This run uses the IHP SG13G2 PDK with a modified .lib file. The gates' delay, capacitance and power values were changed, so the results differ from those of the original IHP SG13G2. The other PDK files (.lef, .gds, wire RC) are unchanged.

`src/rtl/shift_reg_ctrl.sv`:
```
// Command sequencer for a 4-bit bidirectional shift register: expands hold/shift/load
// commands into per-cycle sel/serial/parallel controls. Optional SHIFT_REG_CTRL_ABORT_EN adds abort/aborted.
//
// state  | meaning
// IDLE   | cmd_ready high, waiting for a command
// RUN    | issuing sel/serial/parallel controls, one register update per cycle
// FINISH | done pulse, controls parked at hold
module shift_reg_ctrl #(
   parameter int WIDTH = 4,
   parameter int CNT_W = 3,
   localparam int FILL_W = 2**CNT_W
) (
   input  logic              clk,
   input  logic              rst,
`ifdef SHIFT_REG_CTRL_ABORT_EN
   input  logic              abort,
   output logic              aborted,
`endif
   input  logic              cmd_valid,
   output logic              cmd_ready,
   input  logic [1:0]        cmd_op,
   input  logic [CNT_W-1:0]  cmd_count,
   input  logic [FILL_W-1:0] cmd_fill,
   output logic [1:0]        sel,
   output logic              left_in,
   output logic              right_in,
   output logic [WIDTH-1:0]  parallel_in,
   output logic              busy,
   output logic              done
);

   localparam logic [1:0] S_IDLE   = 2'd0;
   localparam logic [1:0] S_RUN    = 2'd1;
   localparam logic [1:0] S_FINISH = 2'd2;

   localparam logic [1:0] OP_HOLD  = 2'b00;
   localparam logic [1:0] OP_LEFT  = 2'b01;
   localparam logic [1:0] OP_RIGHT = 2'b10;
   localparam logic [1:0] OP_LOAD  = 2'b11;

   localparam logic [CNT_W-1:0] CNT_ONE = {{(CNT_W-1){1'b0}}, 1'b1};

   logic [1:0]        state_q, state_d;
   logic [1:0]        op_q, op_d;
   logic [FILL_W-1:0] fill_q, fill_d;
   logic [CNT_W-1:0]  idx_q, idx_d;
   logic [CNT_W-1:0]  rem_q, rem_d;
   logic [1:0]        sel_q, sel_d;
   logic              left_q, left_d;
   logic              right_q, right_d;
   logic [WIDTH-1:0]  par_q, par_d;
   logic              busy_q, busy_d;
   logic              done_q, done_d;
   logic              ready_q, ready_d;
   logic              abort_hit;
   logic [CNT_W-1:0]  idx_nxt;

`ifdef SHIFT_REG_CTRL_ABORT_EN
   logic aborted_q, aborted_d;
   assign abort_hit = abort;
`else
   assign abort_hit = 1'b0;
`endif

   assign idx_nxt = idx_q + CNT_ONE;

   always_comb begin
      state_d = state_q;
      op_d    = op_q;
      fill_d  = fill_q;
      idx_d   = idx_q;
      rem_d   = rem_q;
      sel_d   = sel_q;
      left_d  = left_q;
      right_d = right_q;
      par_d   = par_q;
      busy_d  = busy_q;
      done_d  = done_q;
      ready_d = ready_q;
      case (state_q)
         S_IDLE: begin
            if (cmd_valid && ready_q) begin
               op_d    = cmd_op;
               fill_d  = cmd_fill;
               idx_d   = '0;
               busy_d  = 1'b1;
               ready_d = 1'b0;
               if (cmd_op == OP_HOLD || (cmd_op != OP_LOAD && cmd_count == '0)) begin
                  state_d = S_FINISH;
                  rem_d   = '0;
                  done_d  = 1'b1;
               end else begin
                  state_d = S_RUN;
                  sel_d   = cmd_op;
                  rem_d   = (cmd_op == OP_LOAD) ? CNT_ONE : cmd_count;
                  left_d  = (cmd_op == OP_LEFT) ? cmd_fill[0] : 1'b0;
                  right_d = (cmd_op == OP_RIGHT) ? cmd_fill[0] : 1'b0;
                  if (cmd_op == OP_LOAD) par_d = cmd_fill[WIDTH-1:0];
               end
            end
         end
         S_RUN: begin
            if (rem_q == CNT_ONE || abort_hit) begin
               state_d = S_FINISH;
               rem_d   = '0;
               sel_d   = OP_HOLD;
               left_d  = 1'b0;
               right_d = 1'b0;
               done_d  = 1'b1;
            end else begin
               idx_d   = idx_nxt;
               rem_d   = rem_q - CNT_ONE;
               left_d  = (op_q == OP_LEFT) ? fill_q[idx_nxt] : 1'b0;
               right_d = (op_q == OP_RIGHT) ? fill_q[idx_nxt] : 1'b0;
            end
         end
         S_FINISH: begin
            state_d = S_IDLE;
            idx_d   = '0;
            rem_d   = '0;
            sel_d   = OP_HOLD;
            left_d  = 1'b0;
            right_d = 1'b0;
            done_d  = 1'b0;
            busy_d  = 1'b0;
            ready_d = 1'b1;
         end
         default: begin
            state_d = S_IDLE;
            sel_d   = OP_HOLD;
            done_d  = 1'b0;
            busy_d  = 1'b0;
            ready_d = 1'b1;
         end
      endcase
   end

   always_ff @(posedge clk) begin
      if (rst) begin
         state_q <= S_IDLE;
         op_q    <= OP_HOLD;
         fill_q  <= '0;
         idx_q   <= '0;
         rem_q   <= '0;
         sel_q   <= OP_HOLD;
         left_q  <= 1'b0;
         right_q <= 1'b0;
         par_q   <= '0;
         busy_q  <= 1'b0;
         done_q  <= 1'b0;
         ready_q <= 1'b1;
      end else begin
         state_q <= state_d;
         op_q    <= op_d;
         fill_q  <= fill_d;
         idx_q   <= idx_d;
         rem_q   <= rem_d;
         sel_q   <= sel_d;
         left_q  <= left_d;
         right_q <= right_d;
         par_q   <= par_d;
         busy_q  <= busy_d;
         done_q  <= done_d;
         ready_q <= ready_d;
      end
   end

`ifdef SHIFT_REG_CTRL_ABORT_EN
   // Flags only the RUN->FINISH transition taken because of abort, so it coincides with done.
   always_comb aborted_d = (state_q == S_RUN) && abort;

   always_ff @(posedge clk) begin
      if (rst) aborted_q <= 1'b0;
      else     aborted_q <= aborted_d;
   end

   assign aborted = aborted_q;
`endif

   assign cmd_ready   = ready_q;
   assign sel         = sel_q;
   assign left_in     = left_q;
   assign right_in    = right_q;
   assign parallel_in = par_q;
   assign busy        = busy_q;
   assign done        = done_q;

endmodule

```
`config.mk`:
```
export PLATFORM = ihp-sg13g2
export DESIGN_NAME = shift_reg_ctrl
export DESIGN_NICKNAME = d
export VERILOG_FILES = /design/src/rtl/shift_reg_ctrl.sv
export SDC_FILE = /design/constraint.sdc
export NUM_CORES = 1
export LEC_CHECK = 0
export BUFFER_PORTS_ARGS = -buffer_cell sg13g2_buf_2
export CORE_ASPECT_RATIO = 1.1
export CORE_UTILIZATION = 49
export DETAILED_ROUTE_END_ITERATION = 10
export LIB_FILES = /design/modified/sg13g2_stdcell_typ_1p20V_25C.lib
export PLACE_DENSITY = 0.75
export SYNTH_ARGS = -nofsm -noshare
export SYNTH_HDL_FRONTEND = slang
export SYNTH_SLANG_ARGS = --single-unit
export TNS_END_PERCENT = 5
```
`constraint.sdc`:
```
create_clock -name clk -period 0.9 [get_ports clk]
set_clock_uncertainty 0.1 [all_clocks]
set_input_delay 0.18 -clock clk [delete_from_list [all_inputs] [get_ports clk]]
set_output_delay 0.18 -clock clk [all_outputs]
set_load 0.02 [all_outputs]
```
`ihp-sg13g2_excerpts/config.mk`:
```
# From ihp-sg13g2/config.mk (excerpt)
# The design's config.mk overrides what is set with ?=.
export DONT_USE_CELLS += \
sg13g2_lgcp_1 \
sg13g2_sighold \
sg13g2_slgcp_1 \
sg13g2_dfrbp_2
export IO_PLACER_V ?= Metal2
export IO_PLACER_H ?= Metal3
export CORE_MARGIN ?= 17.5
export PLACE_DENSITY ?= 0.65
export MIN_ROUTING_LAYER    ?= Metal2
export MAX_ROUTING_LAYER    ?= Metal5
```
`ihp-sg13g2_excerpts/tech.lef`:
```
# From ihp-sg13g2/lef/sg13g2_tech.lef (excerpt)
LAYER Metal2
  TYPE ROUTING ;
  DIRECTION VERTICAL ;
  PITCH 0.48 ;
  WIDTH 0.20 ;
END Metal2
LAYER Metal3
  TYPE ROUTING ;
  DIRECTION HORIZONTAL ;
  PITCH 0.42 ;
  WIDTH 0.20 ;
END Metal3
LAYER Metal4
  TYPE ROUTING ;
  DIRECTION VERTICAL ;
  PITCH 0.48 ;
  WIDTH 0.20 ;
END Metal4
LAYER Metal5
  TYPE ROUTING ;
  DIRECTION HORIZONTAL ;
  PITCH 0.42 ;
  WIDTH 0.20 ;
END Metal5
# From ihp-sg13g2/lef/sg13g2_stdcell.lef (excerpt)
SITE CoreSite
  CLASS CORE ;
  SIZE 0.48 BY 3.78 ;
END CoreSite
```
`ihp-sg13g2_excerpts/setRC.tcl`:
```
# From ihp-sg13g2/setRC.tcl (excerpt)
# kohm/um and pF/um, for estimates until the routed wires are extracted.
set_layer_rc -layer Metal2 -resistance 2.53519E-03 -capacitance 1.69121E-04
set_layer_rc -layer Metal3 -resistance 1.54329E-03 -capacitance 1.82832E-04
set_layer_rc -layer Metal4 -resistance 6.31424E-04 -capacitance 1.66454E-04
set_layer_rc -layer Metal5 -resistance 6.84051E-04 -capacitance 8.57431E-05
set_wire_rc -signal -resistance 2.07259E-03 -capacitance 1.73072E-04
set_wire_rc -clock -resistance 2.48603E-03 -capacitance 1.44812E-04
```
`ihp-sg13g2_excerpts/modified/cells.lib`:
```
/* modified .lib: these are not the original PDK's values */
/* Excerpt of the modified library that the flow read. It holds, for a selection of cell families,
   the type with the most instances after synthesis of run 1. It also covers part of the worst setup
   path after layout of run 1. Some of that path's arcs have their delay table, with only the index
   points near the path's slews and loads. The other tables are samples, cut to their first index
   points. Everything else is left out. */
/* /design/modified/sg13g2_stdcell_typ_1p20V_25C.lib (modified) */
library (sg13g2_stdcell_typ_1p20V_25C) {
  delay_model : table_lookup;
  capacitive_load_unit (1,pf);
  leakage_power_unit : "1pW";
  time_unit : "1ns";
  voltage_unit : "1V";
  nom_voltage : 1.2;
  power_lut_template (POWER_7x7ds1) {
    variable_1 : input_transition_time;
    variable_2 : total_output_net_capacitance;
  }
  lu_table_template (TIMING_DELAY_7x7ds1) {
    variable_1 : input_net_transition;
    variable_2 : total_output_net_capacitance;
  }
  power_lut_template (passive_POWER_7x1ds1) {
    variable_1 : input_transition_time;
  }
  cell (sg13g2_a21oi_1) {
    area : 9.072;
    cell_leakage_power : 191.177;
    pin (Y) {
      direction : "output";
      function : "!((A1*A2)+B1)";
      timing () {
        related_pin : "A1";
        timing_sense : negative_unate;
        timing_type : combinational;
        cell_rise (TIMING_DELAY_7x7ds1) {
          index_1 ("0.0186, 0.0966, 0.174");
          index_2 ("0.001, 0.0234, 0.039");
          values ( \
            "0.0304916, 0.116157, 0.174678", \
            "0.0472211, 0.137255, 0.196052", \
            "0.0563788, 0.154994, 0.214539" \
          );
        }
      }
      internal_power () {
        related_pin : "B1";
        rise_power (POWER_7x7ds1) {
          index_1 ("0.0186, 0.0966, 0.174");
          index_2 ("0.001, 0.0234, 0.039");
          values ( \
            "0.00112444, 0.00134879, 0.00132809", \
            "0.00109463, 0.00122401, 0.00124809", \
            "0.00117185, 0.00118562, 0.00121546" \
          );
        }
      }
    }
    pin (A1) {
      direction : "input";
      capacitance : 0.0036167;
      rise_capacitance : 0.0035831;
      fall_capacitance : 0.0036503;
    }
    pin (A2) {
      direction : "input";
      capacitance : 0.00365939;
      rise_capacitance : 0.00371498;
      fall_capacitance : 0.00360379;
    }
    pin (B1) {
      direction : "input";
      capacitance : 0.00345395;
      rise_capacitance : 0.00353856;
      fall_capacitance : 0.00336935;
    }
  }
  cell (sg13g2_and3_1) {
    area : 12.7008;
    cell_leakage_power : 241.992;
    pin (X) {
      direction : "output";
      function : "(A*B*C)";
      timing () {
        related_pin : "A";
        timing_sense : positive_unate;
        timing_type : combinational;
        cell_rise (TIMING_DELAY_7x7ds1) {
          index_1 ("0.0186, 0.0966");
          index_2 ("0.001, 0.0234");
          values ( \
            "0.0629303, 0.115856", \
            "0.08519, 0.138473" \
          );
        }
      }
    }
    pin (A) {
      direction : "input";
      capacitance : 0.00273858;
      rise_capacitance : 0.00273089;
      fall_capacitance : 0.00274626;
    }
    pin (B) {
      direction : "input";
      capacitance : 0.00271556;
      rise_capacitance : 0.00276105;
      fall_capacitance : 0.00267007;
    }
    pin (C) {
      direction : "input";
      capacitance : 0.00272428;
      rise_capacitance : 0.00278274;
      fall_capacitance : 0.00266582;
    }
  }
  cell (sg13g2_buf_1) {
    area : 7.2576;
    cell_leakage_power : 148.928;
    pin (X) {
      direction : "output";
      function : "A";
      timing () {
        related_pin : "A";
        timing_sense : positive_unate;
        timing_type : combinational;
        cell_rise (TIMING_DELAY_7x7ds1) {
          index_1 ("0.0186, 0.0966, 0.174");
          index_2 ("0.0234, 0.039");
          values ( \
            "0.107243, 0.147769", \
            "0.138782, 0.179374", \
            "0.158824, 0.199339" \
          );
        }
      }
    }
    pin (A) {
      direction : "input";
      capacitance : 0.00219549;
      rise_capacitance : 0.00222395;
      fall_capacitance : 0.00216703;
    }
  }
  cell (sg13g2_buf_2) {
    area : 9.072;
    pin (X) {
      direction : "output";
      function : "A";
      timing () {
        related_pin : "A";
        timing_sense : positive_unate;
        timing_type : combinational;
        cell_rise (TIMING_DELAY_7x7ds1) {
          index_1 ("0.0966, 0.174");
          index_2 ("0.001, 0.0468");
          values ( \
            "0.0869628, 0.153192", \
            "0.109492, 0.177099" \
          );
        }
      }
    }
    pin (A) {
      direction : "input";
      capacitance : 0.00254068;
      rise_capacitance : 0.00258311;
      fall_capacitance : 0.00249825;
    }
  }
  cell (sg13g2_dfrbpq_1) {
    area : 48.9888;
    cell_leakage_power : 597.304;
    pin (Q) {
      direction : "output";
      function : "IQ";
      timing () {
        related_pin : "CLK";
        timing_sense : non_unate;
        timing_type : rising_edge;
        cell_rise (TIMING_DELAY_7x7ds1) {
          index_1 ("0.0186, 0.0966");
          index_2 ("0.001, 0.0234, 0.039");
          values ( \
            "0.0969134, 0.137365, 0.164221", \
            "0.120207, 0.161015, 0.187943" \
          );
        }
      }
    }
    pin (CLK) {
      direction : "input";
      capacitance : 0.00235423;
      rise_capacitance : 0.00252395;
      fall_capacitance : 0.00215622;
      internal_power () {
        rise_power (passive_POWER_7x1ds1) {
          index_1 ("0.0186, 0.0966, 0.174");
          values ( \
            "0.00618621, 0.00596988, 0.00598466" \
          );
        }
      }
    }
    pin (D) {
      direction : "input";
      capacitance : 0.00120668;
      rise_capacitance : 0.0011981;
      fall_capacitance : 0.00121526;
    }
    pin (RESET_B) {
      direction : "input";
      capacitance : 0.00432366;
      rise_capacitance : 0.0043321;
      fall_capacitance : 0.00431662;
    }
    ff (IQ,IQN) {
      clear : "RESET_B'";
      clocked_on : "CLK";
      next_state : "D";
    }
  }
  cell (sg13g2_inv_1) {
    area : 5.4432;
    cell_leakage_power : 64.2633;
    pin (Y) {
      direction : "output";
      function : "!(A)";
      timing () {
        related_pin : "A";
        timing_sense : negative_unate;
        timing_type : combinational;
        cell_rise (TIMING_DELAY_7x7ds1) {
          index_1 ("0.0186, 0.0966, 0.174");
          index_2 ("0.001, 0.0234");
          values ( \
            "0.0137783, 0.0568809", \
            "0.0266884, 0.0853439", \
            "0.0331377, 0.10789" \
          );
        }
      }
    }
    pin (A) {
      direction : "input";
      capacitance : 0.00272408;
      rise_capacitance : 0.00277324;
      fall_capacitance : 0.00267492;
    }
  }
  cell (sg13g2_mux2_1) {
    area : 18.144;
    cell_leakage_power : 438.483;
    pin (X) {
      direction : "output";
      function : "(!S*A0)+(S*A1)";
      timing () {
        related_pin : "A0";
        timing_sense : positive_unate;
        timing_type : combinational;
        cell_rise (TIMING_DELAY_7x7ds1) {
          index_1 ("0.0186, 0.0966, 0.174");
          index_2 ("0.001, 0.0234");
          values ( \
            "0.0676534, 0.128128", \
            "0.0980647, 0.158824", \
            "0.118759, 0.180283" \
          );
        }
      }
    }
    pin (A0) {
      direction : "input";
      capacitance : 0.00333666;
      rise_capacitance : 0.00338761;
      fall_capacitance : 0.0032857;
    }
    pin (A1) {
      direction : "input";
      capacitance : 0.00346153;
      rise_capacitance : 0.00351228;
      fall_capacitance : 0.00341078;
    }
    pin (S) {
      direction : "input";
      capacitance : 0.00606037;
      rise_capacitance : 0.00611591;
      fall_capacitance : 0.00600484;
    }
  }
  cell (sg13g2_nand2_1) {
    area : 7.2576;
    cell_leakage_power : 89.3702;
    pin (Y) {
      direction : "output";
      function : "!(A*B)";
      timing () {
        related_pin : "A";
        timing_sense : negative_unate;
        timing_type : combinational;
        cell_rise (TIMING_DELAY_7x7ds1) {
          index_1 ("0.0186, 0.0966");
          index_2 ("0.001, 0.0234, 0.039");
          values ( \
            "0.0249898, 0.0955463, 0.143106", \
            "0.0480762, 0.142464, 0.19172" \
          );
        }
      }
      internal_power () {
        related_pin : "B";
        rise_power (POWER_7x7ds1) {
          index_1 ("0.0186, 0.0966");
          index_2 ("0.001, 0.0234, 0.039");
          values ( \
            "0.00168797, 0.00181564, 0.00179428", \
            "0.00155596, 0.00169785, 0.00170234" \
          );
        }
      }
    }
    pin (A) {
      direction : "input";
      capacitance : 0.00354969;
      rise_capacitance : 0.003601;
      fall_capacitance : 0.00349839;
    }
    pin (B) {
      direction : "input";
      capacitance : 0.00366309;
      rise_capacitance : 0.00380812;
      fall_capacitance : 0.00351805;
    }
  }
  cell (sg13g2_nor2_1) {
    area : 7.2576;
    cell_leakage_power : 128.531;
    pin (Y) {
      direction : "output";
      function : "!(A+B)";
      timing () {
        related_pin : "A";
        timing_sense : negative_unate;
        timing_type : combinational;
        cell_rise (TIMING_DELAY_7x7ds1) {
          index_1 ("0.0186, 0.0966, 0.174");
          index_2 ("0.001, 0.0234, 0.039");
          values ( \
            "0.0276856, 0.114125, 0.173379", \
            "0.043303, 0.134666, 0.19412", \
            "0.0517889, 0.152589, 0.212801" \
          );
        }
      }
    }
    pin (A) {
      direction : "input";
      capacitance : 0.00261498;
      rise_capacitance : 0.00259047;
      fall_capacitance : 0.00263949;
    }
    pin (B) {
      direction : "input";
      capacitance : 0.00251039;
      rise_capacitance : 0.00257378;
      fall_capacitance : 0.00244699;
    }
  }
  cell (sg13g2_o21ai_1) {
    area : 9.072;
    cell_leakage_power : 138.038;
    pin (Y) {
      direction : "output";
      function : "!((A1+A2)*B1)";
      timing () {
        related_pin : "A1";
        timing_sense : negative_unate;
        timing_type : combinational;
        cell_rise (TIMING_DELAY_7x7ds1) {
          index_1 ("0.0186, 0.0966, 0.174");
          index_2 ("0.001, 0.0234");
          values ( \
            "0.0387681, 0.129704", \
            "0.055302, 0.148499", \
            "0.0660527, 0.164584" \
          );
        }
      }
    }
    pin (A1) {
      direction : "input";
      capacitance : 0.00337155;
      rise_capacitance : 0.00346418;
      fall_capacitance : 0.00327892;
    }
    pin (A2) {
      direction : "input";
      capacitance : 0.0033406;
      rise_capacitance : 0.00352754;
      fall_capacitance : 0.00315366;
    }
    pin (B1) {
      direction : "input";
      capacitance : 0.00320963;
      rise_capacitance : 0.00329962;
      fall_capacitance : 0.00311964;
    }
  }
  cell (sg13g2_or2_1) {
    area : 9.072;
    cell_leakage_power : 153.959;
    pin (X) {
      direction : "output";
      function : "(A+B)";
      timing () {
        related_pin : "A";
        timing_sense : positive_unate;
        timing_type : combinational;
        cell_rise (TIMING_DELAY_7x7ds1) {
          index_1 ("0.0186, 0.0966, 0.174");
          index_2 ("0.001, 0.0234, 0.039");
          values ( \
            "0.03382, 0.0734046, 0.0994644", \
            "0.0561182, 0.0960168, 0.122108", \
            "0.0704982, 0.110918, 0.136985" \
          );
        }
      }
    }
    pin (A) {
      direction : "input";
      capacitance : 0.00274031;
      rise_capacitance : 0.00272982;
      fall_capacitance : 0.00275079;
    }
    pin (B) {
      direction : "input";
      capacitance : 0.0025498;
      rise_capacitance : 0.00260735;
      fall_capacitance : 0.00249225;
    }
  }
  cell (sg13g2_tiehi) {
    area : 7.2576;
    cell_leakage_power : 51.0982;
    pin (L_HI) {
      direction : "output";
      function : "1";
    }
  }
  cell (sg13g2_xor2_1) {
    area : 14.5152;
    cell_leakage_power : 243.958;
    pin (X) {
      direction : "output";
      function : "(A^B)";
      timing () {
        related_pin : "A";
        timing_sense : non_unate;
        timing_type : combinational;
        cell_rise (TIMING_DELAY_7x7ds1) {
          index_1 ("0.0186, 0.0966");
          index_2 ("0.001, 0.0234, 0.039");
          values ( \
            "0.0405211, 0.13156, 0.193913", \
            "0.0602643, 0.154399, 0.216955" \
          );
        }
      }
    }
    pin (A) {
      direction : "input";
      capacitance : 0.00505584;
      rise_capacitance : 0.00511601;
      fall_capacitance : 0.00499565;
    }
    pin (B) {
      direction : "input";
      capacitance : 0.00451934;
      rise_capacitance : 0.00459076;
      fall_capacitance : 0.00444792;
    }
  }
}
```
# results with the modified .lib
; Word level (Yosys, flattened, before mapping)
; Index checks and enable logic that the tools add are counted.
[word_totals]
register_bits = 29
latchBits = 0
mem_bits_rw = 0
romBits = 0
input_bits = 16
output_inout_bits = 11
word_cells = 85
memories = 0
[op_classes]
addsub = 2
multipliers = 0
div = 0
magnitude_cmp = 1
n_eq_ne = 14
shift = 0
muxes = 38
bitwise_logic = 2
reduce_logical = 16
[ops]
columns = operator, n
row1 = $mux 3, 6
row2 = $pmux 3 s3, 2
row3 = $mux 1, 16
row4 = $mux 2, 6
row5 = $ne 2x2->1 const B, 6
row6 = $reduce_and 3->1, 4
row7 = $eq 2x2->1 const B, 4
row8 = $pmux 2 s2, 2
row9 = $reduce_and 2->1, 4
row10 = $eq 2x1->1 const B, 3
row11 = $pmux 1 s2, 3
row12 = $pmux 1 s3, 2
row13 = $logic_not 2->1, 2
row14 = $lt 3x4->1 const B, 1
row15 = $reduce_and 4->1, 1
row16 = $add 3x1->3 const B, 1
row17 = $bmux 1 s3, 1
row18 = $eq 3x1->1 const B, 1
row19 = $logic_not 3->1, 1
row20 = $reduce_bool 3->1, 1
row21 = $sub 3x1->3 const B, 1
row22 = $logic_and 1x1->1, 2
row23 = $not 1->1, 2
row24 = $logic_or 1x1->1, 1

; Longest topological paths before layout
; Gate-level depths: netlist of run 1.
[logic_depth]
ltp_word = 6
mapped_depth = 6
depth_no_buf = 5

; Worst setup path after synthesis of run 1
; Ideal clock, no wire load.
[synth_timing]
path_kind = reg2reg
from = register ready_q, in the netlist cmd_ready
to = register par_q[2], in the netlist parallel_in[2]
t_arrival_ns = 0.717
path_slack_ns = 0.008
stages_incl_launch_ff = 6
cell_sequence = dfrbpq_1 -> nand2_2 -> nand2b_2 -> nor3_2 -> nand2b_1 -> a21oi_1
[synth_via]
elab_chain_len = 2
[synth_rtl]
columns = element, line_no
row1 = start: declaration, 54  ; logic ready_q, ready_d;
row2 = start signal: assignment, 164  ; ready_q <= ready_d;
row3 = $logic_and 1x1->1, 82  ; if (cmd_valid && ready_q) begin
row4 = $reduce_and 4->1 (no line), -
row5 = end signal: assignment, 161  ; par_q <= par_d;
row6 = end: declaration, 51  ; logic [WIDTH-1:0] par_q, par_d;
; Every way passes these cells.
; A chain may end at the register's enable or synchronous reset.

; Worst setup path after layout of run 1
[layout_timing]
from = register ready_q, in the netlist cmd_ready
to = output port cmd_ready
[layout_rtl]
columns = element, line_no
row1 = end: declaration, 20  ; output logic cmd_ready,
; No word-level cell between the ends.

; Cells and area after synthesis of run 1, for the excerpt's cell types
[synth_cell_usage]
columns = lib_cell, n, area_um2
row1 = nand2_1, 33, 239.5
row2 = a21oi_1, 32, 290.3
row3 = dfrbpq_1, 29, 1420.7
row4 = nor2_1, 13, 94.3
row5 = inv_1, 11, 59.9
row6 = o21ai_1, 9, 81.6
row7 = buf_1, 5, 36.3
row8 = mux2_1, 4, 72.6
row9 = buf_2, 4, 36.3
row10 = xor2_1, 2, 29.0
row11 = and3_1, 2, 25.4
row12 = or2_1, 1, 9.1
row13 = tiehi, 1, 7.3
row14 = other types (15), 47, 488.0
row15 = all cells, 193, 2890.3

; Worst setup path after layout of run 1, arc by arc
; Extracted parasitics: loads include the wires, and delays are computed at the effective capacitance, not at the whole load.
[layout_path_start]
path_kind = reg2out
launch_clock_arrival_ns = 0.1915
[layout_path_arcs]
columns = lib_cell, arc, edges, wire_delay_in_ns, input_slew_ns, fanout, load_pF, arc_delay_ns
row1 = dfrbpq_1, CLK to Q, rise to rise, 0.0000, 0.0304, 2, 0.0102, 0.1171
row2 = buf_1, A to X, rise to rise, 0.0001, 0.0316, 5, 0.0266, 0.1205
row3 = buf_2, A to X, rise to rise, 0.0002, 0.1063, 1, 0.0218, 0.1198
[layout_path_end]
t_arrival_ns = 0.5494
required_time_ns = 0.6200
path_slack_ns = 0.0706

# results with the modified .lib
==> impl_metrics.csv, run 1 <==
group,metric,value,unit
final_layout,layout-drive-gt1-share,0.1739,
detailed_routing,drc_errors,0,
final_layout,diodes,0,
worst_setup_path,r2r_start,"cmd_ready",
clocking,clkLatencyLatePin,0.19,ns
synth,synth_seq_cells,29,
clocking,cts_tree,"done",
sta,rsz0062_at_grt,"true",
detailed_routing,via_per_inst,5.453,
detailed_routing,wl_metal3,2323,um
floorplanning,die_w,108.2,um
pwr,power.leakage,131.9,nW
sta,final-setup-viol-count,0,
synth,synth_top_flop_cell,"dfrbpq_1",
sta,worstMarginPinSlew,0.1796,ns
synth,avgSynthCellArea,14.98,um^2
floorplanning,fp.coreArea,0.005516,mm^2
global_route,grt_max_degree,9,
synth,yosysSeqAreaShare,0.4915,
synth,synth_common_cells,"nand2_1 (33), a21oi_1 (32), dfrbpq_1 (29), nor2_1 (13), nor3_1 (12)",
min_path,holdPathEnd,"state_q[0]",
detailed_routing,routedWlPerCell,19.62,um
pwr,power.share.combinational,0.217,
sta,hold_viol,0,
pwr,power.density,565.1,mW/mm^2
pwr,p_sw_frac,0.3088,
synth,yosys-top-cells-area,"dfrbpq_1 (49%), a21oi_1 (10%), nand2_1 (8.3%)",
sta,finalCritPeriodShare,0.9216,
pwr,pwr-share-clk,0.239,
worst_setup_path,startpoint_type,"flop",
floorplanning,chipHeight,115.6,um
detailed_routing,dr_wl_metal4,89,um
global_route,grt_first_pass_wirelength,9000,um
floorplanning,num_io_pins,27,
synth,synth_top_area_frac,0.4915,
global_route,grt_overflow,0,
synth,yosys_warnings,1,
clocking,numCtsBuffers,9,
placed_design,gp_congestion,0.4895,
synth,yosys.area.top_type,"dfrbpq_1",
clocking,ctsHtreeMaxLevel,3,
detailed_routing,drtPass1Iterations,4,
pwr,ir_drop,0.006338,V
final_layout,area_growth,26.18,%
min_path,min_path_cells,2,
sta,drv_slew,0,
pwr,internal-power,1.424,mW
global_route,grt_usage,0.06459,
worst_setup_path,end_kind,"output pin",
synth,synth_cells,193,
sta,period_minus_slack,0.8294,ns
detailed_routing,vias,1505,
sta,slew_headroom,0.9284,
sta,max_freq,1.206,GHz
outcome,outcome,"finished clean",
floorplanning,start_util,0.5240,
final_layout,final_nets,291,
detailed_routing,drtIter0Drc,80,
sta,whs,0.02252,ns
synth,synth_cell_types,28,
placed_design,port_buffers,26,
placed_design,dp_hpwl,4341,um
pwr,power_switching,0.6365,mW
worst_setup_path,path_class,"reg -> out",
min_path,hold_path.class,"in -> reg",
min_path,min_from,"rst",
global_route,grt_pass1_vias,1547,
detailed_routing,wl_metal2,3001,um
worst_setup_path,reg2regPathDepth,5,
worst_setup_path,r2r_slack,0.08,ns
placed_design,placed_area,0.003478,mm^2
sta,drv_fanout,0,
synth,yosysMostFrequentCell,"nand2_1",
run,maxCapViolations,0,
worst_setup_path,cp_data_required_time,0.62,ns
floorplanning,die_area,0.01251,mm^2
worst_setup_path,cp_max_fo,5,
clocking,clk_pin_slew,0.03,ns
floorplanning,rows,20,
pwr,seqPwrFrac,0.544,
clocking,cts.sinks,29,
floorplanning,taps,0,
final_layout,design_area,0.003647,mm^2
worst_setup_path,arrival,0.55,ns
clocking,cts_root_buffer,"buf_4",
global_route,antenna_found_initial,0,
worst_setup_path,reg2reg_to,"parallel_in[0]",
detailed_routing,wirelength,5414,um
synth,syn_area,0.002890,mm^2
detailed_routing,drtAntennaViolNets,0,
clocking,clockBufferDepth,2,
-- cell usage in the layout (no fill, tap or decap), types with 3 or more instances in the layout --
cell / instances
a21o_1: 4
a21oi_1: 32
buf_1: 21
buf_2: 33
buf_4: 9
dfrbpq_1: 29
inv_1: 11
mux2_1: 4
nand2_1: 33
nand2b_1: 10
nand3_1: 4
nand4_1: 3
nor2_1: 13
nor3_1: 12
o21ai_1: 9
tiehi: 29
-- metrics by stage --
step / setup WS [ns] / setup TNS [ns] / cells / total power [mW] / util
floorplan: 0.007573 / 0 / 221 / 1.410 / -
global placement: -0.002172 / -0.006516 / 264 / 1.563 / 0.6306
detailed placement: -0.04623 / -0.1985 / 264 / 1.573 / 0.6306
CTS: 0.02814 / 0 / 276 / 2.074 / 0.6592
global route: -0.007428 / -0.007428 / 276 / 2.206 / 0.6612
finish: 0.07059 / 0 / 276 / 2.061 / 0.6612
-- cell type report --
type | instances | area (um^2)
Inverter | 11 | 59.88
Timing Repair Buffer | 53 | 471.7
Fill cell | 312 | 1869
Clock buffer | 12 | 157.9
Sequential cell | 29 | 1421
Tie cell | 29 | 210.5
Multi-Input combinational cell | 142 | 1326
-- worst max-delay path: stages (launching register included) --
cell	delay, ns
dfrbpq_1	0.12
buf_1	0.12
buf_2	0.12
-- power by group through the flow --
stage               Sequential, mW  Clock (mW)  Combinational, mW
global placement              1.13           0              0.434
floorplan                     1.14           0              0.267
global route                  1.13       0.561              0.512
CTS                           1.12       0.508              0.444
detailed placement            1.13           0              0.441
finish                        1.12       0.493              0.446
-- cells by family (layout without fill, tap and decap cells) --
kind of cell	count (synthesis)	in the layout	synth area share
other	1	29	0.002511
muxes	4	4	0.02511
DFF	29	29	0.4915
and+or+nand+nor	86	86	0.2511
AOI/OAI and AO/OA	49	49	0.1638
buffers and inverters	21	76	0.05085
xor gates and xnor gates	3	3	0.01507
-- metal layers --
layer | share of wire | vias to the layer above | global-route usage
Metal2 | 0.55 | 673 | 0.1704
Metal4 | 0.016 | 0 | 0
Metal5 | 0 | - | 0
Metal1 | - | 810 | -
Metal3 | 0.43 | 22 | 0.09750
-- registers in the layout, summed over array words and instances, names as in the netlist --
| signal | cells |
|---|---|
| busy | 1 |
| cmd_ready | 1 |
| done | 1 |
| fill_q | 8 |
| idx_q | 3 |
| left_in | 1 |
| op_q | 2 |
| parallel_in | 4 |
| rem_q | 3 |
| right_in | 1 |
| sel | 2 |
| state_q | 2 |
-- worst max-delay path by stage --
stage | start | to | slack [ns] | depth (start not counted)
2_1_floorplan | cmd_ready | parallel_in[2] | 0.008 | 5
3_3_place_gp | cmd_valid | parallel_in[3] | -0.002 | 6
3_5_place_dp | cmd_valid | parallel_in[0] | -0.05 | 6
4_1_cts | state_q[1] | right_in | 0.03 | 5
5_1_grt | cmd_ready | parallel_in[0] | -0.007 | 5
6_report | cmd_ready | cmd_ready | 0.07 | 2
-- repair_timing --
action	4_1_cts	5_1_grt
resized for setup	0	1
setup buffers	0	0
hold buffers	0	0
setup endpoints to repair	0	3
Power figures use the tool's default switching activity.
==> run 2: changes to the inputs <==
--- a/config.mk
+++ b/config.mk
@@ -10,7 +10,7 @@
 export CORE_UTILIZATION = 49
 export DETAILED_ROUTE_END_ITERATION = 10
 export LIB_FILES = /design/modified/sg13g2_stdcell_typ_1p20V_25C.lib
-export PLACE_DENSITY = 0.75
+export PLACE_DENSITY = 0.72
 export SYNTH_ARGS = -nofsm -noshare
 export SYNTH_HDL_FRONTEND = slang
 export SYNTH_SLANG_ARGS = --single-unit
==> constraint.sdc (replaced) <==
create_clock -name clk -period 0.95 [get_ports clk]
set_clock_uncertainty 0.1 [all_clocks]
set_input_delay 0.19 -clock clk [delete_from_list [all_inputs] [get_ports clk]]
set_output_delay 0.19 -clock clk [all_outputs]
set_load 0.02 [all_outputs]
# results with the modified .lib
==> run 2 against run 1 <==
Wire length grew 1.3%. Clock-buffer cell count unchanged. Total power is 5.2% lower. Flip-flop and latch count did not move. Critical path depth increased by 4. Die area unchanged. Critical endpoint is now fill_q[0]. Largest cell class unchanged.
==> impl_metrics.csv, run 2 (synthesized netlist as in run 1, its figures left out) <==
group,metric,value,unit
global_route,grt_overflow,0,
worst_setup_path,cp_max_fo,7,
sta,drv_fanout,0,
clocking,clkLatencyLatePin,0.19,ns
sta,final-setup-viol-count,0,
worst_setup_path,path_class,"reg -> reg",
outcome,outcome,"finished clean",
clocking,cts_tree,"done",
floorplanning,die_w,108.2,um
placed_design,gp_congestion,0.4926,
min_path,hold_path.class,"in -> reg",
pwr,power.density,541.3,mW/mm^2
final_layout,n_fill_cell,308,
global_route,top_usage_layer,"Metal2",
final_layout,diodes,0,
global_route,antenna_found_initial,0,
worst_setup_path,cp_num_buf_inv,2,
min_path,min_from,"cmd_fill[5]",
pwr,power.leakage,135.1,nW
sta,period_minus_slack,0.8710,ns
sta,worstMarginPinSlew,0.1631,ns
clocking,ctsHtreeMaxLevel,3,
global_route,grt_usage,0.06476,
detailed_routing,drtPass1Iterations,4,
sta,hold_viol,0,
placed_design,place_inst,257,
worst_setup_path,slowest_delay,0.16,ns
detailed_routing,wirelength,5487,um
worst_setup_path,critPathSlowestCell,"dfrbpq_1",
worst_setup_path,cp.depth,6,
final_layout,area_growth,24.92,%
detailed_routing,vias,1461,
placed_design,port_buffers,26,
placed_design,dp_hpwl,4379,um
worst_setup_path,end_kind,"flop",
sta,max_freq,1.148,GHz
floorplanning,die_area,0.01251,mm^2
worst_setup_path,startpoint_type,"flop",
global_route,grt_max_degree,9,
clocking,cts.sinks,29,
floorplanning,rows,20,
worst_setup_path,r2r_slack,0.08,ns
floorplanning,taps,0,
final_layout,layout-drive-gt1-share,0.1815,
worst_setup_path,crit_end,"fill_q[0]",
floorplanning,num_io_pins,27,
sta,finalCritPeriodShare,0.9168,
worst_setup_path,crit_chain,"nand2_2 > buf_2 > nor2b_1 > buf_4 > nand2_1 > a21oi_1",
worst_setup_path,reg2regPathDepth,6,
detailed_routing,routedWlPerCell,20.32,um
clocking,clk_pin_slew,0.03,ns
final_layout,stdcell_count,270,
worst_setup_path,r2r_start,"cmd_ready",
run,maxCapViolations,0,
final_layout,largest_register,"fill_q",
worst_setup_path,startpoint,"cmd_ready",
floorplanning,start_util,0.5240,
worst_setup_path,reg2reg_to,"fill_q[0]",
clocking,clockBufferDepth,2,
pwr,power,1.954,mW
detailed_routing,drtIter0Drc,105,
worst_setup_path,arrival,0.89,ns
global_route,grt_use_metal4,0,
sta,slew_headroom,0.9349,
floorplanning,fp.coreArea,0.005516,mm^2
global_route,grt_first_pass_wirelength,9050,um
pwr,ir_drop,0.004875,V
detailed_routing,drc_errors,0,
final_layout,mostFrequentLayoutCells,"nand2_1 (33), a21oi_1 (32), buf_2 (32)",
worst_setup_path,crit_family,"simple AND/OR/NAND/NOR gates",
global_route,grtUsagemetal3,0.09385,
worst_setup_path,cp_data_required_time,0.97,ns
clocking,numCtsBuffers,9,
global_route,grt_pass1_vias,1506,
detailed_routing,drtAntennaViolNets,0,
floorplanning,chipHeight,115.6,um
sta,drv_slew,0,
global_route,use_metal2,0.1761,
sta,rsz0062_at_grt,"false",
final_layout,largest_reg_flops,8,
final_layout,mostFrequentLayoutCell,"nand2_1",
detailed_routing,via_per_inst,5.411,
final_layout,final_nets,285,
clocking,cts_root_buffer,"buf_4",
run 2: what timing repair did:
item                       4_1_cts  5_1_grt
gates resized for setup          0        1
setup buffers                    0        1
setup endpoints to repair        0        4
hold buffers                     0        0
run 2: area by class of cell:
class | count | area [um^2] | area share
Timing Repair Buffer | 47 | 440.9 | 0.1221
Multi-Input combinational cell | 142 | 1321 | 0.3658
Clock buffer | 12 | 157.9 | 0.04372
Inverter | 11 | 59.88 | 0.01658
Tie cell | 29 | 210.5 | 0.05829
Sequential cell | 29 | 1421 | 0.3935
run 2: where the power goes:
group / switching (mW) / total, mW / internal [mW]
Sequential: 0.0584 / 1.07 / 1.01
Combinational: 0.280 / 0.413 / 0.133
Clock: 0.269 / 0.475 / 0.207
Total: 0.607 / 1.95 / 1.35
run 2: worst min-delay path by stage:
stage	endpoint	slack, ns	depth (start not counted)
final	fill_q[5]	0.04	3
after global routing	fill_q[5]	0.02	3
after CTS	fill_q[5]	0.03	3
after detailed placement	left_in	0.07	2
after global placement	right_in	0.07	2
after floorplan	idx_q[2]	0.08	2
run 2: worst reg2reg max path: cells and delay by family (launching register included):
family	cells	stage delay (ns)
and+or+nand+nor	3	0.25
AOI/OAI and AO/OA	1	0.05
DFF	1	0.16
buffers and inverters	2	0.25
run 2: metrics by stage:
stage	setup TNS (ns)	area, um^2	hold WS, ns	setup slack (ns)	utilization
final	0	3611	0.03701	0.07901	0.6546
after global routing	0	3611	0.02362	0.0008024	0.6546
after CTS	0	3582	0.02709	0.05928	0.6493
after detailed placement	-0.02495	3424	0.07121	-0.01854	0.6207
after global placement	0	3424	0.06954	0.002930	0.6207
after floorplan	0	3094	0.08383	0.05757	-
run 2: routing by layer:
metal	routed length, um	part of all wire	vias to the layer above
Metal1	-	-	801
Metal4	142	0.026	0
Metal3	2184	0.40	27
Metal5	0	0	-
Metal2	3161	0.58	633
==> run 3: changes to the inputs <==
--- a/config.mk
+++ b/config.mk
@@ -8,6 +8,8 @@
 export BUFFER_PORTS_ARGS = -buffer_cell sg13g2_buf_2
 export CORE_ASPECT_RATIO = 1.1
 export CORE_UTILIZATION = 49
+export CTS_BUF_LIST = sg13g2_buf_8
+export CTS_CLUSTER_SIZE = 8
 export DETAILED_ROUTE_END_ITERATION = 10
 export LIB_FILES = /design/modified/sg13g2_stdcell_typ_1p20V_25C.lib
 export PLACE_DENSITY = 0.72
# results with the modified .lib
==> run 3 against run 2 <==
Global-route usage about the same. Via count down 0.41%. Combinational power down 1%. Clock-buffer cell count down 3. Critical path type unchanged. Largest cell class unchanged.
==> impl_metrics.csv, run 3 (synthesized netlist as in run 1, its figures left out) <==
group,metric,value,unit
clocking,clockBufferDepth,2,
final_layout,area_growth,27.18,%
floorplanning,fp.coreArea,0.005516,mm^2
clocking,ctsHtreeMaxLevel,3,
floorplanning,chipHeight,115.6,um
detailed_routing,via_per_inst,5.389,
pwr,power.leakage,136.0,nW
sta,whs,0.07420,ns
detailed_routing,routedWlPerCell,20.17,um
sta,finalCritPeriodShare,0.9120,
sta,final-setup-viol-count,0,
floorplanning,die_area,0.01251,mm^2
global_route,antenna_found_initial,0,
detailed_routing,wirelength,5446,um
worst_setup_path,reg2regPathDepth,6,
final_layout,diodes,0,
worst_setup_path,path_class,"reg -> reg",
detailed_routing,vias,1455,
global_route,grt_max_degree,9,
final_layout,mostFrequentLayoutCells,"nand2_1 (33), a21oi_1 (32), dfrbpq_1 (29), tiehi (29), buf_2 (29)",
sta,slew_headroom,0.9330,
floorplanning,start_util,0.5240,
sta,hold_viol,0,
final_layout,final_nets,285,
outcome,outcome,"finished clean",
placed_design,place_inst,257,
clocking,numCtsBuffers,9,
min_path,min_path_cells,2,
final_layout,layout-drive-gt1-share,0.1667,
final_layout,largest_reg_flops,8,
placed_design,gp_congestion,0.4926,
final_layout,largest_register,"fill_q",
worst_setup_path,cp_data_required_time,0.93,ns
detailed_routing,drtPass1Iterations,4,
pwr,power.density,590.8,mW/mm^2
sta,worstMarginPinSlew,0.1681,ns
sta,max_freq,1.154,GHz
final_layout,mostFrequentLayoutCell,"nand2_1",
worst_setup_path,cp_max_fo,7,
worst_setup_path,arrival,0.84,ns
global_route,grt_usage,0.06484,
floorplanning,rows,20,
detailed_routing,drtAntennaViolNets,0,
final_layout,post-route-util,0.6664,
detailed_routing,drtIter0Drc,114,
pwr,ir_drop,0.005917,V
run,maxCapViolations,0,
sta,drv_slew,0,
final_layout,stdcell_count,270,
final_layout,n_fill_cell,297,
global_route,grt_overflow,0,
final_layout,regArea,0.001421,mm^2
placed_design,dp_hpwl,4379,um
min_path,hold_path.class,"reg -> reg",
final_layout,multiInputGateArea,0.001315,mm^2
detailed_routing,drc_errors,0,
clocking,clkLatencyLatePin,0.15,ns
sta,period_minus_slack,0.8664,ns
placed_design,placed_area,0.003424,mm^2
clocking,cts_root_buffer,"buf_8",
floorplanning,taps,0,
global_route,grt_first_pass_wirelength,9014,um
worst_setup_path,startpoint_type,"flop",
sta,drv_fanout,0,
clocking,clk_pin_slew,0.02,ns
final_layout,design_area,0.003676,mm^2
worst_setup_path,end_kind,"flop",
global_route,grt_pass1_vias,1497,
clocking,cts_tree,"done",
placed_design,port_buffers,26,
sta,rsz0062_at_grt,"false",
floorplanning,die_w,108.2,um
floorplanning,num_io_pins,27,
clocking,cts.sinks,29,
[run 3: cell types whose count changed in the layout (fill, tap and decap cells not counted), sizes merged]
cell | before | now
inv | 11 | 14
buf | 59 | 56
[run 3: per-stage QoR]
| step | setup TNS (ns) | total power, mW | setup slack, ns |
|---|---|---|---|
| 6_report | 0 | 2.172 | 0.08360 |
| 5_1_grt | 0 | 2.325 | 0.004788 |
| 4_1_cts | 0 | 2.189 | 0.06075 |
| 3_5_place_dp | -0.02495 | 1.479 | -0.01854 |
| 3_3_place_gp | 0 | 1.469 | 0.002930 |
| 2_1_floorplan | 0 | 1.336 | 0.05757 |
[run 3: worst max-delay path, cell delays in order (launching register included)]
cell and delay [ns]:
dfrbpq_1 0.16, nand2_2 0.07, buf_2 0.10, nor2b_1 0.10
buf_4 0.14, nand2_1 0.08, a21oi_1 0.05
[run 3: worst paths after layout]
path | to | slack, ns | start
max | fill_q[0] | 0.08 | cmd_ready
min | left_in | 0.07 | left_in
max reg2reg | fill_q[0] | 0.08 | cmd_ready
min reg2reg | left_in | 0.07 | left_in
[run 3: final cells by class]
cell class,instances,area share
tie,29,0.05726
multi-input combinational,142,0.3578
clock inverter,3,0.004442
inverter,11,0.01629
clock buffer,9,0.05775
sequential,29,0.3865
timing repair buffer,47,0.1199
[run 3: power breakdown]
| group | internal [mW] | switching (mW) |
|---|---|---|
| clock network | 0.360 | 0.335 |
| registers | 1.01 | 0.0581 |
| logic | 0.131 | 0.278 |
[run 3: repair_timing]
item | CTS | global route
resized for setup | 0 | 0
hold buffers | 0 | 0
endpoints found under the hold margin | 0 | 0
setup endpoints to repair | 0 | 3
setup buffers | 0 | 1
[run 3: metal layers]
layer | routed length [um] | up-vias | global-route usage
Metal5 | 0 | - | 0
Metal4 | 95 | 0 | 0
Metal3 | 2175 | 16 | 0.09244
Metal2 | 3175 | 640 | 0.1784
Metal1 | - | 799 | -
